--- src/rtl/clkdiv_pkg.sv ---
// Shared types and limits for the slow-clock divider controller.
package clkdiv_pkg;
  typedef enum logic [1:0] {IDLE, RUN, STOP} clkdiv_state_t;
  localparam int MIN_DIVISOR = 2;
endpackage

--- src/rtl/clock_divider_controller_if.sv ---
// Divisor configuration port: valid/ready transfer plus a reject pulse.
interface clock_divider_controller_if #(parameter int WIDTH = 16) ();
  logic             cfg_valid;
  logic [WIDTH-1:0] cfg_divisor;
  logic             cfg_ready;
  logic             cfg_err;

  modport master (output cfg_valid, cfg_divisor, input cfg_ready, cfg_err);
  modport slave  (input cfg_valid, cfg_divisor, output cfg_ready, cfg_err);
endinterface

--- src/rtl/clkdiv_core.sv ---
// Divide counter with registered divided clock and tick; wrap marks the last
// cycle of a period so the controller can swap divisors on a period boundary.
module clkdiv_core #(
  parameter int WIDTH = 16
) (
  input  logic             clk_i,
  input  logic             rst_i,
  input  logic             run_i,
  input  logic             load_i,
  input  logic [WIDTH-1:0] divisor_i,
  output logic             clk_div_o,
  output logic             tick_o,
  output logic             wrap_o
);
  logic [WIDTH-1:0] count_q, count_d;
  logic             clk_div_q, tick_q;

  assign wrap_o = run_i && (count_q == divisor_i - WIDTH'(1));

  // load restarts the period when a new divisor takes effect
  always_comb begin
    count_d = count_q + WIDTH'(1);
    if (!run_i || load_i || wrap_o) count_d = '0;
  end

  always_ff @(posedge clk_i) begin
    if (rst_i) begin
      count_q   <= '0;
      clk_div_q <= 1'b0;
      tick_q    <= 1'b0;
    end else begin
      count_q   <= count_d;
      clk_div_q <= run_i && (count_q < (divisor_i >> 1));
      tick_q    <= run_i && (count_q == '0);
    end
  end

  assign clk_div_o = clk_div_q;
  assign tick_o    = tick_q;
endmodule

--- src/rtl/clock_divider_controller.sv ---
// Run/stop sequencing and staged divisor updates around clkdiv_core, so the
// divided clock never shows a truncated or stretched period.
module clock_divider_controller
  import clkdiv_pkg::*;
#(
  parameter int WIDTH           = 16,
  parameter int DEFAULT_DIVISOR = 2
) (
  input  logic                       clockIN,
  input  logic                       reset,
  input  logic                       enable,
  clock_divider_controller_if.slave  cfg,
  output logic                       clockOUT,
  output logic                       tick,
  output logic [WIDTH-1:0]           active_divisor,
  output logic                       running
);
  clkdiv_state_t    state_q;
  logic [WIDTH-1:0] active_q, pend_div_q;
  logic             pend_vld_q, cfg_err_q;
  logic             xfer, bad_div, wrap, run, load;

  assign xfer    = cfg.cfg_valid && !pend_vld_q;
  assign bad_div = cfg.cfg_divisor < WIDTH'(MIN_DIVISOR);
  assign run     = (state_q != IDLE);
  assign load    = wrap && pend_vld_q;

  always_ff @(posedge clockIN) begin
    if (reset) begin
      state_q    <= IDLE;
      active_q   <= WIDTH'(DEFAULT_DIVISOR);
      pend_div_q <= '0;
      pend_vld_q <= 1'b0;
      cfg_err_q  <= 1'b0;
    end else begin
      cfg_err_q <= xfer && bad_div;

      // enable wins over the wrap in STOP so a re-request never loses a period
      case (state_q)
        IDLE:    if (enable) state_q <= RUN;
        RUN:     if (!enable) state_q <= STOP;
        STOP:    if (enable) state_q <= RUN;
                 else if (wrap) state_q <= IDLE;
        default: state_q <= IDLE;
      endcase

      if (state_q == IDLE) begin
        // a divisor staged on the final wrap lands here, before any restart
        if (pend_vld_q) begin
          active_q   <= pend_div_q;
          pend_vld_q <= 1'b0;
        end else if (xfer && !bad_div) begin
          active_q <= cfg.cfg_divisor;
        end
      end else begin
        if (load) begin
          active_q   <= pend_div_q;
          pend_vld_q <= 1'b0;
        end
        if (xfer && !bad_div) begin
          pend_div_q <= cfg.cfg_divisor;
          pend_vld_q <= 1'b1;
        end
      end
    end
  end

  clkdiv_core #(.WIDTH(WIDTH)) u_core (
    .clk_i     (clockIN),
    .rst_i     (reset),
    .run_i     (run),
    .load_i    (load),
    .divisor_i (active_q),
    .clk_div_o (clockOUT),
    .tick_o    (tick),
    .wrap_o    (wrap)
  );

  assign cfg.cfg_ready = !pend_vld_q;
  assign cfg.cfg_err   = cfg_err_q;
  assign active_divisor = active_q;
  assign running        = run;
endmodule

--- src/flat_wrapper.sv ---
// flat-port wrapper written by rule: the top's interface ports become plain ports
module clock_divider_controller_flat import clkdiv_pkg::*;
#(
  parameter int WIDTH           = 16,
  parameter int DEFAULT_DIVISOR = 2
)
  (clockIN, reset, enable, clockOUT, tick, active_divisor, running, cfg_cfg_valid, cfg_cfg_divisor, cfg_cfg_ready, cfg_cfg_err);
  clock_divider_controller_if #(.WIDTH(WIDTH)) cfg_i ();
  input  logic clockIN;
  input  logic reset;
  input  logic enable;
  output logic clockOUT;
  output logic tick;
  output logic [WIDTH-1:0] active_divisor;
  output logic running;
  input wire logic [$bits(cfg_i.cfg_valid)-1:0] cfg_cfg_valid;
  input wire logic [$bits(cfg_i.cfg_divisor)-1:0] cfg_cfg_divisor;
  output wire logic [$bits(cfg_i.cfg_ready)-1:0] cfg_cfg_ready;
  output wire logic [$bits(cfg_i.cfg_err)-1:0] cfg_cfg_err;
  assign cfg_i.cfg_valid = cfg_cfg_valid;
  assign cfg_i.cfg_divisor = cfg_cfg_divisor;
  assign cfg_cfg_ready = cfg_i.cfg_ready;
  assign cfg_cfg_err = cfg_i.cfg_err;
  clock_divider_controller #(.WIDTH(WIDTH), .DEFAULT_DIVISOR(DEFAULT_DIVISOR)) u_core (.clockIN(clockIN), .reset(reset), .enable(enable), .cfg(cfg_i), .clockOUT(clockOUT), .tick(tick), .active_divisor(active_divisor), .running(running));
endmodule
--- config.mk ---
export PLATFORM = ihp-sg13g2
export DESIGN_NAME = clock_divider_controller_flat
export DESIGN_NICKNAME = d
export VERILOG_FILES = /design/src/rtl/clkdiv_pkg.sv /design/src/rtl/clock_divider_controller_if.sv /design/src/rtl/clkdiv_core.sv /design/src/rtl/clock_divider_controller.sv /design/src/flat_wrapper.sv
export SDC_FILE = /design/constraint.sdc
export NUM_CORES = 1
export LEC_CHECK = 0
export ABC_CLOCK_PERIOD_IN_PS = 4800
export BUFFER_PORTS_ARGS = -buffer_cell sg13g2_buf_2
export CAP_MARGIN = 10
export CORE_MARGIN = 20
export CORE_UTILIZATION = 51
export CTS_BUF_LIST = sg13g2_buf_2
export DETAILED_ROUTE_END_ITERATION = 10
export GPL_TIMING_DRIVEN = 0
export PLACE_DENSITY = 0.73
export SLEW_MARGIN = 40
export SYNTH_ARGS = -nofsm -noshare
export SYNTH_HDL_FRONTEND = slang
export SYNTH_HIERARCHICAL = 1
export SYNTH_SLANG_ARGS = --single-unit
export TNS_END_PERCENT = 5
--- constraint.sdc ---
create_clock -name clockIN -period 4.8 [get_ports clockIN]
set_input_delay 0 -clock clockIN [delete_from_list [all_inputs] [get_ports clockIN]]
set_output_delay 0 -clock clockIN [all_outputs]
set_load 0.02 [all_outputs]
==> flow_summary.html, run 1 <==
<table>
<tr><th>Metric</th><th>Value</th></tr>
<tr><th colspan="2">Clock tree</th></tr>
<tr><td>CTS tree</td><td>built</td></tr>
<tr><td>Root buffer cell</td><td>buf_2</td></tr>
<tr><td>Count of instances resized after the clock tree is built</td><td>0</td></tr>
<tr><td>Clock transition at path regs</td><td>0.09 ns</td></tr>
<tr><td>Count of clock tree sinks</td><td>54</td></tr>
<tr><td>Total clock buffers created by CTS</td><td>9</td></tr>
<tr><td>Max Root-Sink Buffers</td><td>2</td></tr>
<tr><td>Post-CTS setup buffers</td><td>0</td></tr>
<tr><td>Worst-Skew Late Latency</td><td>0.28 ns</td></tr>
<tr><td>Number of levels in the clock H-tree</td><td>3</td></tr>
<tr><th colspan="2">Synthesis</th></tr>
<tr><td>Number of instances in the synthesized netlist</td><td>433</td></tr>
<tr><td>Number of unique standard cell types used by synthesis</td><td>38</td></tr>
<tr><td>Top cells by area, synth</td><td>dfrbpq_1, a21oi_1, nand3_1, nor3_1, a221oi_1</td></tr>
<tr><td>Main flop type after synthesis</td><td>dfrbpq_1</td></tr>
<tr><td>Synth Area per Inst</td><td>15.2 um2</td></tr>
<tr><td>Top post-synthesis cells by count</td><td>dfrbpq_1, a21oi_1, nand3_1</td></tr>
<tr><td>Total of warnings raised by yosys</td><td>5</td></tr>
<tr><td>Most numerous cell in the Yosys netlist</td><td>dfrbpq_1</td></tr>
<tr><td>Area share of the largest cell type after synthesis</td><td>40.1%</td></tr>
<tr><td>Number of storage elements in the synthesis netlist</td><td>54</td></tr>
<tr><td>Area leader, netlist</td><td>dfrbpq_1</td></tr>
<tr><td>Combined area of all synthesized cells</td><td>6600 um2</td></tr>
<tr><td>Sequential-to-total area share from yosys stat</td><td>40.1%</td></tr>
<tr><th colspan="2">Outcome</th></tr>
<tr><td>Run status</td><td>finished, final reports clean</td></tr>
<tr><th colspan="2">Drt</th></tr>
<tr><td>Via count</td><td>3692</td></tr>
<tr><td>Number of detailed-route iterations in the first pass</td><td>4</td></tr>
<tr><td>Total DRC errors in the routed layout</td><td>0</td></tr>
<tr><td>Post-DR vias/cell</td><td>6.27</td></tr>
<tr><td>Average wire length per cell after detail routing</td><td>24.9 um</td></tr>
<tr><td>Number of routed nets with antenna violations</td><td>0</td></tr>
<tr><td>Final wirelength</td><td>14700 um</td></tr>
<tr><td>Detailed Route Iter0 Violations</td><td>298</td></tr>
<tr><th colspan="2">STA</th></tr>
<tr><td>Count of endpoints failing setup in the final report</td><td>0</td></tr>
<tr><td>Post-route setup TNS</td><td>0 ns</td></tr>
<tr><td>Fin crit share</td><td>63.1%</td></tr>
<tr><td>Final-report max-slew violation count</td><td>0</td></tr>
<tr><td>Worst rel slew slack</td><td>81.7%</td></tr>
<tr><td>Transition time of the tightest slew-check pin</td><td>0.460 ns</td></tr>
<tr><td>RSZ-0062 raised after global routing</td><td>no</td></tr>
<tr><td>Hold Vio Cnt, Final</td><td>0</td></tr>
<tr><td>Min Clock Period, post-route</td><td>3.03 ns</td></tr>
<tr><td>Clock skew after layout</td><td>0.0107 ns</td></tr>
<tr><td>Setup WS post-layout</td><td>1.77 ns</td></tr>
<tr><td>Number of max-fanout violations in the final report</td><td>0</td></tr>
<tr><td>Max Freq</td><td>330 MHz</td></tr>
<tr><th colspan="2">Power and ir drop</th></tr>
<tr><td>Clock network power share</td><td>15.3%</td></tr>
<tr><td>Pint</td><td>714 uW</td></tr>
<tr><td>Power Density</td><td>113 nW/um2</td></tr>
<tr><td>Worst vdd rail ir drop</td><td>1.44 mV</td></tr>
<tr><td>Post-layout power</td><td>897 uW</td></tr>
<tr><td>Combinational share of power</td><td>14.2%</td></tr>
<tr><td>Sequential fraction of design power</td><td>70.5%</td></tr>
<tr><td>Net Switching</td><td>183 uW</td></tr>
<tr><td>Leak pwr</td><td>319 nW</td></tr>
<tr><td>Fraction of power spent switching nets</td><td>20.4%</td></tr>
<tr><th colspan="2">Critical path</th></tr>
<tr><td>Highest net fanout along the worst path</td><td>8</td></tr>
<tr><td>Required time at the endpoint of the critical path</td><td>4.96 ns</td></tr>
<tr><td>Kind of critical path</td><td>register to register</td></tr>
<tr><td>WP data arrival</td><td>3.19 ns</td></tr>
<tr><td>Worst setup SP type</td><td>register</td></tr>
<tr><td>CP endpoint kind</td><td>register</td></tr>
<tr><th colspan="2">Finish</th></tr>
<tr><td>Number of nets in the final layout</td><td>609</td></tr>
<tr><td>Antenna cells</td><td>0</td></tr>
<tr><td>Area growth from synthesis to final layout</td><td>20.8%</td></tr>
<tr><td>Area of all placed cells without fillers</td><td>7970 um2</td></tr>
<tr><td>Fraction of final layout cells with drive strength greater than 1</td><td>13.9%</td></tr>
<tr><th colspan="2">Floorplanning</th></tr>
<tr><td>Height of the chip</td><td>154 um</td></tr>
<tr><td>Std cell rows</td><td>29</td></tr>
<tr><td>Overall die width</td><td>154 um</td></tr>
<tr><td>Total Die Area</td><td>23600 um2</td></tr>
<tr><td>Initial core utilization</td><td>53.1%</td></tr>
<tr><td>I/O pin cnt</td><td>41</td></tr>
<tr><td>Core area</td><td>12400 um2</td></tr>
<tr><td># Taps</td><td>0</td></tr>
<tr><th colspan="2">GRT</th></tr>
<tr><td>First-pass GRT wire length</td><td>22800 um</td></tr>
<tr><td>Global-route usage over all layers</td><td>8.41%</td></tr>
<tr><td>Pin count of the biggest net entering global routing</td><td>9</td></tr>
<tr><td>Antenna violations before repair</td><td>0</td></tr>
<tr><td>Final global-route overflow total</td><td>0</td></tr>
<tr><td>Via count of the first global-routing pass</td><td>3548</td></tr>
<tr><th colspan="2">Flow run</th></tr>
<tr><td>Max-cap check violation count</td><td>0</td></tr>
<tr><th colspan="2">Placement</th></tr>
<tr><td>Cell area after placement</td><td>7600 um2</td></tr>
<tr><td>DP Worst Slack</td><td>1.80 ns</td></tr>
<tr><td>Number of I/O port buffers</td><td>40</td></tr>
<tr><td>Hpwl dp</td><td>11400 um</td></tr>
<tr><td>RePlAce Congestion</td><td>0.513</td></tr>
<tr><th colspan="2">Worst hold path</th></tr>
<tr><td>Path type of the worst min-delay path</td><td>input port to register</td></tr>
</table>
[flip-flops by register name, summed over array words and instances (netlist names)]
register,count
u_core/active_divisor,16
u_core/state_q,2
u_core/u_core/clk_div_o,1
u_core/pend_div_q,16
u_core/u_core/count_q,16
u_core/cfg.cfg_err,1
u_core/pend_vld_q,1
u_core/u_core/tick_o,1
[through the flow]
step	cells	hold WS [ns]	utilization (%)
global route	589	0.0471	64.2
floorplan	485	0.0587	-
global placement	525	0.129	59.1
detailed placement	561	0.131	61.2
CTS	589	0.0153	64.2
finish	589	0.0293	64.2
[worst max-delay path, stage by stage (launching register included)]
cell and delay [ns]:
dfrbpq_1 0.20, buf_1 0.16, nor4_2 0.23, nand3_1 0.12
buf_4 0.13, nor4_2 0.15, mux2_1 0.20, nor2b_1 0.09
nor4_2 0.37, buf_8 0.18, buf_1 0.17, and2_1 0.26
a21oi_2 0.13, buf_4 0.12, buf_1 0.13, a221oi_1 0.19
a21oi_1 0.09
[cells in the final DEF, fill, tap and decap left out, drive strengths merged]
| cell type | n |
|---|---|
| or3 | 1 |
| xor2 | 10 |
| a21o | 4 |
| or4 | 4 |
| tiehi | 54 |
| nand2 | 18 |
| and2 | 3 |
| a221oi | 19 |
| nor4 | 27 |
| inv | 37 |
| nor3 | 36 |
| or2 | 4 |
| buf | 112 |
| dfrbpq | 54 |
| xnor2 | 19 |
| dlygate4sd3 | 17 |
| nor2 | 14 |
| nand2b | 8 |
| o21ai | 25 |
| nor2b | 12 |
| a22oi | 3 |
| nand4 | 10 |
| dlygate4sd2 | 2 |
| a21oi | 43 |
| and3 | 1 |
| nand3 | 41 |
| and4 | 3 |
| mux2 | 7 |
| nand3b | 1 |
[final timing paths]
kind / startpoint / endpoint / slack (ns) / cells past startpoint
worst max-delay path: u_core/active_divisor[2] / u_core/active_divisor[9] / 1.77 / 16
worst min-delay path: reset / u_core/u_core/count_q[14] / 0.03 / 6
worst max register to register: u_core/active_divisor[2] / u_core/active_divisor[9] / 1.77 / 16
worst min register to register: u_core/pend_div_q[2] / u_core/pend_div_q[2] / 0.33 / 2
[layout make-up]
class                           instances  area, um2
Buffer                                 29        390
Clock inverter                          2       10.9
Tie cell                               54        392
Timing Repair Buffer                   93        902
Clock buffer                            9       81.6
Inverter                               35        196
Multi-Input combinational cell        313       3350
Sequential cell                        54       2650
Fill cell                             634       4450
[logic make-up (layout without fill, tap and decap cells)]
family | Yosys count | in the layout | share of synthesized area [%]
multiplexers | 7 | 7 | 1.93
other | 2 | 54 | 0.220
buffers and inverters | 64 | 168 | 8.88
AO/OA/AOI/OAI | 94 | 94 | 15.0
flip-flops | 54 | 54 | 40.1
XOR/XNOR | 29 | 29 | 6.38
AND/OR/NAND/NOR | 183 | 183 | 27.5
[repair_timing]
item / CTS / global route
setup endpoints to repair: 0 / 0
endpoints found under the hold margin: 20 / 0
hold buffers: 17 / 0
[power by group through the flow]
| stage | clock network, mW | registers, mW | logic, mW |
|---|---|---|---|
| 2_1_floorplan | 0 | 0.651 | 0.0697 |
| 3_3_place_gp | 0 | 0.650 | 0.105 |
| 3_5_place_dp | 0 | 0.647 | 0.117 |
| 4_1_cts | 0.144 | 0.632 | 0.126 |
| 5_1_grt | 0.159 | 0.632 | 0.139 |
| 6_report | 0.137 | 0.633 | 0.128 |
[routing by layer]
metal | GRT usage [%] | vias up | wire length, um | part of all wire, %
Metal1 | - | 1863 | - | -
Metal2 | 23.1 | 1674 | 7880 | 54
Metal3 | 11.8 | 155 | 5880 | 40
Metal4 | 0.213 | 0 | 892 | 6.1
Metal5 | 0 | - | 0 | 0
Power figures use the tool's default switching activity.
==> run 2: changes to the inputs <==
ABC_CLOCK_PERIOD_IN_PS = 2700   (was 4800)
PLACE_DENSITY = 0.75   (was 0.73)
clock period = 2.7 ns   (was 4.8 ns; I/O delays follow)
==> run 2 against run 1 <==
  * Count of clock-buffer cells in the layout unchanged
  * Power increased by 78%
  * Maximum frequency rose by 22%
  * Highest routed layer unchanged
==> flow_summary.html, run 2 (synthesis results as in run 1) <==
<table>
<tr><th>Metric</th><th>Value</th></tr>
<tr><th colspan="2">Outcome</th></tr>
<tr><td>Run status</td><td>finished, final reports clean</td></tr>
<tr><th colspan="2">STA</th></tr>
<tr><td>Fin crit share</td><td>92.0%</td></tr>
<tr><td>Min Clock Period, post-route</td><td>2.48 ns</td></tr>
<tr><td>Hold Vio Cnt, Final</td><td>0</td></tr>
<tr><td>Max Freq</td><td>403 MHz</td></tr>
<tr><td>Number of max-fanout violations in the final report</td><td>0</td></tr>
<tr><td>Count of endpoints failing setup in the final report</td><td>0</td></tr>
<tr><td>Worst rel slew slack</td><td>87.3%</td></tr>
<tr><td>RSZ-0062 raised after global routing</td><td>no</td></tr>
<tr><td>Clock skew after layout</td><td>0.00691 ns</td></tr>
<tr><td>Post-route setup TNS</td><td>0 ns</td></tr>
<tr><td>Final hold slack</td><td>0.0971 ns</td></tr>
<tr><td>Transition time of the tightest slew-check pin</td><td>0.319 ns</td></tr>
<tr><td>Final-report max-slew violation count</td><td>0</td></tr>
<tr><th colspan="2">Flow run</th></tr>
<tr><td>Max-cap check violation count</td><td>0</td></tr>
<tr><th colspan="2">Clock tree</th></tr>
<tr><td>CTS tree</td><td>built</td></tr>
<tr><td>Number of levels in the clock H-tree</td><td>3</td></tr>
<tr><td>Clock transition at path regs</td><td>0.08 ns</td></tr>
<tr><td>Total clock buffers created by CTS</td><td>9</td></tr>
<tr><td>Count of clock tree sinks</td><td>54</td></tr>
<tr><td>Root buffer cell</td><td>buf_2</td></tr>
<tr><td>Max Root-Sink Buffers</td><td>2</td></tr>
<tr><td>Worst-Skew Late Latency</td><td>0.28 ns</td></tr>
<tr><th colspan="2">GRT</th></tr>
<tr><td>Final global-route overflow total</td><td>0</td></tr>
<tr><td>Global-route usage over all layers</td><td>8.63%</td></tr>
<tr><td>First-pass GRT wire length</td><td>23400 um</td></tr>
<tr><td>Pin count of the biggest net entering global routing</td><td>9</td></tr>
<tr><td>Antenna violations before repair</td><td>0</td></tr>
<tr><td>Via count of the first global-routing pass</td><td>3491</td></tr>
<tr><th colspan="2">Critical path</th></tr>
<tr><td>Required time at the endpoint of the critical path</td><td>2.86 ns</td></tr>
<tr><td>Sequence of cells on the critical path</td><td>buf_1, nor4_2, nand3_1, buf_4, nor4_2, mux2_1, nor2b_1, nor4_2, buf_8, and2_2, a21oi_2, buf_4, buf_1, a221oi_1, a21oi_1</td></tr>
<tr><td>Delay of the slowest cell on the worst path</td><td>0.20 ns</td></tr>
<tr><td>WP data arrival</td><td>2.64 ns</td></tr>
<tr><td>Worst setup slack for register-to-register paths</td><td>0.22 ns</td></tr>
<tr><td>Launch point of the worst path</td><td>u_core/active_divisor[5]</td></tr>
<tr><td>Slowest CP cell</td><td>dfrbpq_1</td></tr>
<tr><td>Startpoint of the lowest-slack register-to-register path</td><td>u_core/active_divisor[5]</td></tr>
<tr><td>Library cell appearing most often on the critical path</td><td>nor4_2</td></tr>
<tr><td>Worst setup SP type</td><td>register</td></tr>
<tr><td>CP endpoint kind</td><td>register</td></tr>
<tr><td>Kind of critical path</td><td>register to register</td></tr>
<tr><td>Highest net fanout along the worst path</td><td>8</td></tr>
<tr><th colspan="2">Placement</th></tr>
<tr><td>RePlAce Congestion</td><td>0.498</td></tr>
<tr><td>Number of I/O port buffers</td><td>40</td></tr>
<tr><td>Hpwl dp</td><td>11700 um</td></tr>
<tr><th colspan="2">Floorplanning</th></tr>
<tr><td># Taps</td><td>0</td></tr>
<tr><td>Height of the chip</td><td>154 um</td></tr>
<tr><td>Total Die Area</td><td>23600 um2</td></tr>
<tr><td>Overall die width</td><td>154 um</td></tr>
<tr><td>Std cell rows</td><td>29</td></tr>
<tr><td>Core area</td><td>12400 um2</td></tr>
<tr><td>Initial core utilization</td><td>53.1%</td></tr>
<tr><td>I/O pin cnt</td><td>41</td></tr>
<tr><th colspan="2">Drt</th></tr>
<tr><td>Post-DR vias/cell</td><td>6.30</td></tr>
<tr><td>Final wirelength</td><td>14900 um</td></tr>
<tr><td>Total DRC errors in the routed layout</td><td>0</td></tr>
<tr><td>Average wire length per cell after detail routing</td><td>25.1 um</td></tr>
<tr><td>Via count</td><td>3738</td></tr>
<tr><td>Detailed Route Iter0 Violations</td><td>363</td></tr>
<tr><td>Number of detailed-route iterations in the first pass</td><td>4</td></tr>
<tr><td>Number of routed nets with antenna violations</td><td>0</td></tr>
<tr><th colspan="2">Finish</th></tr>
<tr><td>Area growth from synthesis to final layout</td><td>21.6%</td></tr>
<tr><td>Footprint of the multi-input gates</td><td>3350 um2</td></tr>
<tr><td>Antenna cells</td><td>0</td></tr>
<tr><td>Footprint of the flip-flops and latches</td><td>2650 um2</td></tr>
<tr><td>Fraction of final layout cells with drive strength greater than 1</td><td>14.2%</td></tr>
<tr><td>Leading cell types in the layout, fill and taps excluded</td><td>dfrbpq_1, tiehi, buf_2, buf_1</td></tr>
<tr><td>Count of fill cells added during filler insertion</td><td>655</td></tr>
<tr><td>Number of nets in the final layout</td><td>613</td></tr>
<tr><th colspan="2">Worst hold path</th></tr>
<tr><td>Critical hold path startpoint</td><td>cfg_cfg_valid</td></tr>
<tr><td>Path type of the worst min-delay path</td><td>input port to register</td></tr>
<tr><th colspan="2">Power and ir drop</th></tr>
<tr><td>Power Density</td><td>199 nW/um2</td></tr>
<tr><td>Leak pwr</td><td>312 nW</td></tr>
<tr><td>Worst vdd rail ir drop</td><td>1.88 mV</td></tr>
</table>
==> run 2: changes by cell type in the layout (fill, tap and decap cells not counted) <==
cell / change
buf_1: +2
and2_1: -1
and2_2: +1
buf_8: +1
dlygate4sd3_1: +1
==> run 2: metal layers <==
layer / wire [um] / up-vias / GRT usage [%] / share of wire (%)
Metal4: 955 / 0 / 0.0968 / 6.4
Metal3: 5560 / 171 / 11.5 / 37
Metal2: 8380 / 1689 / 24.6 / 56
Metal5: 0 / - / 0 / 0
Metal1: - / 1878 / - / -
==> run 2: through the flow <==
step           setup WS (ns)  utilization [%]  instance area (um2)  total power, mW  instances
2_1_floorplan          0.546                -                 6970             1.28        485
3_3_place_gp           0.123             59.1                 7340             1.34        525
3_5_place_dp          -0.329             61.2                 7600             1.36        561
4_1_cts              0.00705             64.7                 8030             1.60        594
5_1_grt             0.000447             64.6                 8030             1.65        593
6_report               0.216             64.6                 8030             1.60        593
==> run 2: worst paths after layout <==
path / end / depth (start not counted)
min: u_core/active_divisor[0] / 5
max: u_core/active_divisor[7] / 15
max reg2reg: u_core/active_divisor[7] / 15
min reg2reg: u_core/pend_div_q[12] / 2
==> run 2: area by class of cell <==
cell class	instances	share of cell area [%]
clock inverter	2	0.136
timing repair buffer	97	11.9
buffer	29	4.86
sequential	54	33.0
inverter	35	2.44
multi-input combinational	313	41.8
tie	54	4.88
clock buffer	9	1.02
==> run 2: power by group <==
group	total (mW)	internal [mW]	switching [mW]
logic	0.230	0.0990	0.131
clock network	0.244	0.0688	0.175
registers	1.12	1.10	0.0207
total	1.60	1.27	0.326
==> run 2: critical path: cells and delay by family, from the launching register on <==
family / cells / cell delay (ns)
buffers and inverters: 5 / 0.69
AND/OR/NAND/NOR: 6 / 0.89
flip-flops: 1 / 0.20
multiplexers: 1 / 0.20
AO/OA/AOI/OAI: 3 / 0.36
==> run 2: timing repair <==
action | 4_1_cts | 5_1_grt
endpoints found under the hold margin | 19 | 0
setup buffers | 4 | 0
hold buffers | 18 | 0
cloned | 0 | 0
endpoints found under the setup margin | 25 | 18
pin swaps | 3 | 1
gates resized for setup | 1 | 0
==> run 3: changes to the inputs <==
--- a/config.mk
+++ b/config.mk
@@ -18,5 +18,4 @@
 export SYNTH_ARGS = -nofsm -noshare
 export SYNTH_HDL_FRONTEND = slang
-export SYNTH_HIERARCHICAL = 1
 export SYNTH_SLANG_ARGS = --single-unit
 export TNS_END_PERCENT = 5
==> constraint.sdc (replaced) <==
create_clock -name clockIN -period 2.7 [get_ports clockIN]
set_input_delay 0 -clock clockIN [delete_from_list [all_inputs] [get_ports clockIN]]
set_output_delay 0 -clock clockIN [all_outputs]
set_load 0.05 [all_outputs]
==> run 3 against run 2 <==
  * Global-route usage decreased by 1.4 points
  * First-iteration DRC count decreased by 45%
  * Non-clock buffer count decreased by 6
  * Sequential share of layout area increased by 0.097 points
  * Sequential power about the same
  * Combinational power increased by 44%
  * Via count decreased by 14%
  * Routed wire length decreased by 16%
  * Cell count decreased by 3.2%
  * Synthesized cell count increased by 0.23%
  * Power increased by 5.7%
  * Critical path type unchanged
  * Highest routed layer unchanged
==> flow_summary.html, run 3 <==
<table>
<tr><th>Metric</th><th>Value</th></tr>
<tr><th colspan="2">Synthesis</th></tr>
<tr><td>Sequential-to-total area share from yosys stat</td><td>39.3%</td></tr>
<tr><td>Most numerous cell in the Yosys netlist</td><td>dfrbpq_1</td></tr>
<tr><td>Area leader, netlist</td><td>dfrbpq_1</td></tr>
<tr><td>Number of storage elements in the synthesis netlist</td><td>54</td></tr>
<tr><td>Top post-synthesis cells by count</td><td>dfrbpq_1, nor2b_1, mux2_1</td></tr>
<tr><td>Total of warnings raised by yosys</td><td>1</td></tr>
<tr><td>Top cells by area, synth</td><td>dfrbpq_1, mux2_1, nor2b_1, xnor2_1, a21oi_1</td></tr>
<tr><td>Area share of the largest cell type after synthesis</td><td>39.3%</td></tr>
<tr><td>Main flop type after synthesis</td><td>dfrbpq_1</td></tr>
<tr><td>Number of instances in the synthesized netlist</td><td>434</td></tr>
<tr><td>Synth Area per Inst</td><td>15.5 um2</td></tr>
<tr><td>Number of unique standard cell types used by synthesis</td><td>36</td></tr>
<tr><td>Combined area of all synthesized cells</td><td>6740 um2</td></tr>
<tr><th colspan="2">Power and ir drop</th></tr>
<tr><td>Leak pwr</td><td>330 nW</td></tr>
<tr><td>Pint</td><td>1.33 mW</td></tr>
<tr><td>Worst vdd rail ir drop</td><td>7.10 mV</td></tr>
<tr><td>Fraction of power spent switching nets</td><td>21.0%</td></tr>
<tr><td>Net Switching</td><td>355 uW</td></tr>
<tr><td>Power Density</td><td>211 nW/um2</td></tr>
<tr><td>Sequential fraction of design power</td><td>66.4%</td></tr>
<tr><td>Clock network power share</td><td>14.0%</td></tr>
<tr><td>Combinational share of power</td><td>19.6%</td></tr>
<tr><th colspan="2">Clock tree</th></tr>
<tr><td>Max Root-Sink Buffers</td><td>2</td></tr>
<tr><td>Post-CTS setup buffers</td><td>0</td></tr>
<tr><td>CTS Hold Bufs</td><td>18</td></tr>
<tr><td>Total clock buffers created by CTS</td><td>9</td></tr>
<tr><td>Root buffer cell</td><td>buf_2</td></tr>
<tr><td>Count of instances resized after the clock tree is built</td><td>0</td></tr>
<tr><td>CTS tree</td><td>built</td></tr>
<tr><td>Worst-Skew Late Latency</td><td>0.28 ns</td></tr>
<tr><td>Clock transition at path regs</td><td>0.08 ns</td></tr>
<tr><td>Number of levels in the clock H-tree</td><td>3</td></tr>
<tr><td>Count of clock tree sinks</td><td>54</td></tr>
<tr><th colspan="2">Critical path</th></tr>
<tr><td>Highest net fanout along the worst path</td><td>8</td></tr>
<tr><td>CP endpoint kind</td><td>register</td></tr>
<tr><td>Worst setup SP type</td><td>register</td></tr>
<tr><td>Required time at the endpoint of the critical path</td><td>2.86 ns</td></tr>
<tr><td>Kind of critical path</td><td>register to register</td></tr>
<tr><td>WP data arrival</td><td>2.28 ns</td></tr>
<tr><td>Delay of the slowest cell on the worst path</td><td>0.27 ns</td></tr>
<tr><td>Slowest CP cell</td><td>nor4_2</td></tr>
<tr><td>Library cell appearing most often on the critical path</td><td>buf_8</td></tr>
<tr><td>Sequence of cells on the critical path</td><td>buf_8, nor4_2, and4_1, buf_8, mux2_1, and2_1, a221oi_1, a21oi_2, buf_8, buf_16, buf_1, mux2_1</td></tr>
<tr><th colspan="2">STA</th></tr>
<tr><td>Hold Vio Cnt, Final</td><td>0</td></tr>
<tr><td>Min Clock Period, post-route</td><td>2.12 ns</td></tr>
<tr><td>Final-report max-slew violation count</td><td>0</td></tr>
<tr><td>Number of max-fanout violations in the final report</td><td>0</td></tr>
<tr><td>Count of endpoints failing setup in the final report</td><td>0</td></tr>
<tr><td>Final hold slack</td><td>0.0689 ns</td></tr>
<tr><td>RSZ-0062 raised after global routing</td><td>no</td></tr>
<tr><td>Max Freq</td><td>472 MHz</td></tr>
<tr><td>Post-route setup TNS</td><td>0 ns</td></tr>
<tr><td>Setup WS post-layout</td><td>0.579 ns</td></tr>
<tr><td>Clock skew after layout</td><td>0.0156 ns</td></tr>
<tr><td>Transition time of the tightest slew-check pin</td><td>0.299 ns</td></tr>
<tr><td>Worst rel slew slack</td><td>88.1%</td></tr>
<tr><td>Fin crit share</td><td>78.5%</td></tr>
<tr><th colspan="2">Floorplanning</th></tr>
<tr><td>Core area</td><td>12600 um2</td></tr>
<tr><td>Overall die width</td><td>155 um</td></tr>
<tr><td># Taps</td><td>0</td></tr>
<tr><td>Initial core utilization</td><td>53.6%</td></tr>
<tr><td>Std cell rows</td><td>29</td></tr>
<tr><td>Total Die Area</td><td>24000 um2</td></tr>
<tr><td>Height of the chip</td><td>155 um</td></tr>
<tr><td>I/O pin cnt</td><td>41</td></tr>
<tr><th colspan="2">Outcome</th></tr>
<tr><td>Run status</td><td>finished, final reports clean</td></tr>
<tr><th colspan="2">Drt</th></tr>
<tr><td>Via count</td><td>3214</td></tr>
<tr><td>Total DRC errors in the routed layout</td><td>0</td></tr>
<tr><td>Final wirelength</td><td>12500 um</td></tr>
<tr><td>Post-DR vias/cell</td><td>5.60</td></tr>
<tr><td>Number of detailed-route iterations in the first pass</td><td>4</td></tr>
<tr><td>Detailed Route Iter0 Violations</td><td>199</td></tr>
<tr><td>Number of routed nets with antenna violations</td><td>0</td></tr>
<tr><td>Average wire length per cell after detail routing</td><td>21.8 um</td></tr>
<tr><th colspan="2">GRT</th></tr>
<tr><td>Via count of the first global-routing pass</td><td>3253</td></tr>
<tr><td>Antenna violations before repair</td><td>0</td></tr>
<tr><td>Pin count of the biggest net entering global routing</td><td>9</td></tr>
<tr><td>First-pass GRT wire length</td><td>19800 um</td></tr>
<tr><td>Global-route usage over all layers</td><td>7.18%</td></tr>
<tr><td>Final global-route overflow total</td><td>0</td></tr>
<tr><th colspan="2">Finish</th></tr>
<tr><td>Antenna cells</td><td>0</td></tr>
<tr><td>Number of nets in the final layout</td><td>594</td></tr>
<tr><td>Non-Filler Instances</td><td>574</td></tr>
<tr><td>Leading cell types in the layout, fill and taps excluded</td><td>dfrbpq_1, tiehi, buf_2, buf_1, nor2b_1</td></tr>
<tr><td>Final core occ</td><td>63.6%</td></tr>
<tr><td>Fraction of final layout cells with drive strength greater than 1</td><td>13.8%</td></tr>
<tr><td>Area growth from synthesis to final layout</td><td>18.7%</td></tr>
<tr><th colspan="2">Placement</th></tr>
<tr><td>Number of I/O port buffers</td><td>39</td></tr>
<tr><td>Number of instances in the placed design</td><td>545</td></tr>
<tr><td>DP Worst Slack</td><td>0.613 ns</td></tr>
<tr><td>RePlAce Congestion</td><td>0.505</td></tr>
<tr><td>Hpwl dp</td><td>9970 um</td></tr>
<tr><th colspan="2">Flow run</th></tr>
<tr><td>Max-cap check violation count</td><td>0</td></tr>
<tr><th colspan="2">Worst hold path</th></tr>
<tr><td>Path type of the worst min-delay path</td><td>input port to register</td></tr>
</table>
==> run 3: power by group through the flow <==
stage,combinational (mW),clock [mW],sequential (mW)
after global placement,0.303,0,1.14
after CTS,0.332,0.248,1.12
final,0.332,0.236,1.12
after floorplan,0.209,0,1.17
after detailed placement,0.315,0,1.15
after global routing,0.357,0.272,1.12
==> run 3: through the flow <==
stage	power (mW)	area (um2)
after floorplan	1.38	7120
after global placement	1.45	7480
after detailed placement	1.46	7620
after CTS	1.70	8000
after global routing	1.75	8000
final	1.69	8000
==> run 3: final cells by class <==
class,instances,area [um2]
multi-input cells,319,3510
flip-flops and latches,54,2650
plain buffers,44,486
fillers,647,4570
clock buffers,9,81.6
inverters,16,87.1
repair buffers,76,786
tie cells,54,392
clock inverters,2,10.9
==> run 3: path summary, 6_finish.rpt <==
check / from / depth (start not counted) / end / slack [ns]
worst min register to register: u_core.state_q[1] / 1 / u_core.state_q[0] / 0.32
worst max register to register: u_core.active_divisor[1] / 12 / u_core.active_divisor[13] / 0.58
worst min-delay path: reset / 3 / u_core.pend_vld_q / 0.07
worst max-delay path: u_core.active_divisor[1] / 12 / u_core.active_divisor[13] / 0.58
==> run 3: cells by family after synthesis <==
kind of cell	synth area share, %
AOI/OAI and AO/OA	9.96
xor gates and xnor gates	5.17
buffers and inverters	8.51
DFF	39.3
muxes	10.3
other	0.108
and+or+nand+nor	26.7
==> run 3: metal layers <==
metal	global-route usage, %	vias up	wire [um]
Metal1	-	1749	-
Metal2	19.7	1391	6930
Metal3	9.96	74	4940
Metal4	0.308	0	649
Metal5	0	-	0
==> run 3: worst max-delay path, delay by kind of cell (launching register included) <==
family                 cells  cell delay (ns)
and+or+nand+nor            3             0.61
buffers and inverters      5             0.54
muxes                      2             0.32
AOI/OAI and AO/OA          2             0.32
DFF                        1             0.21
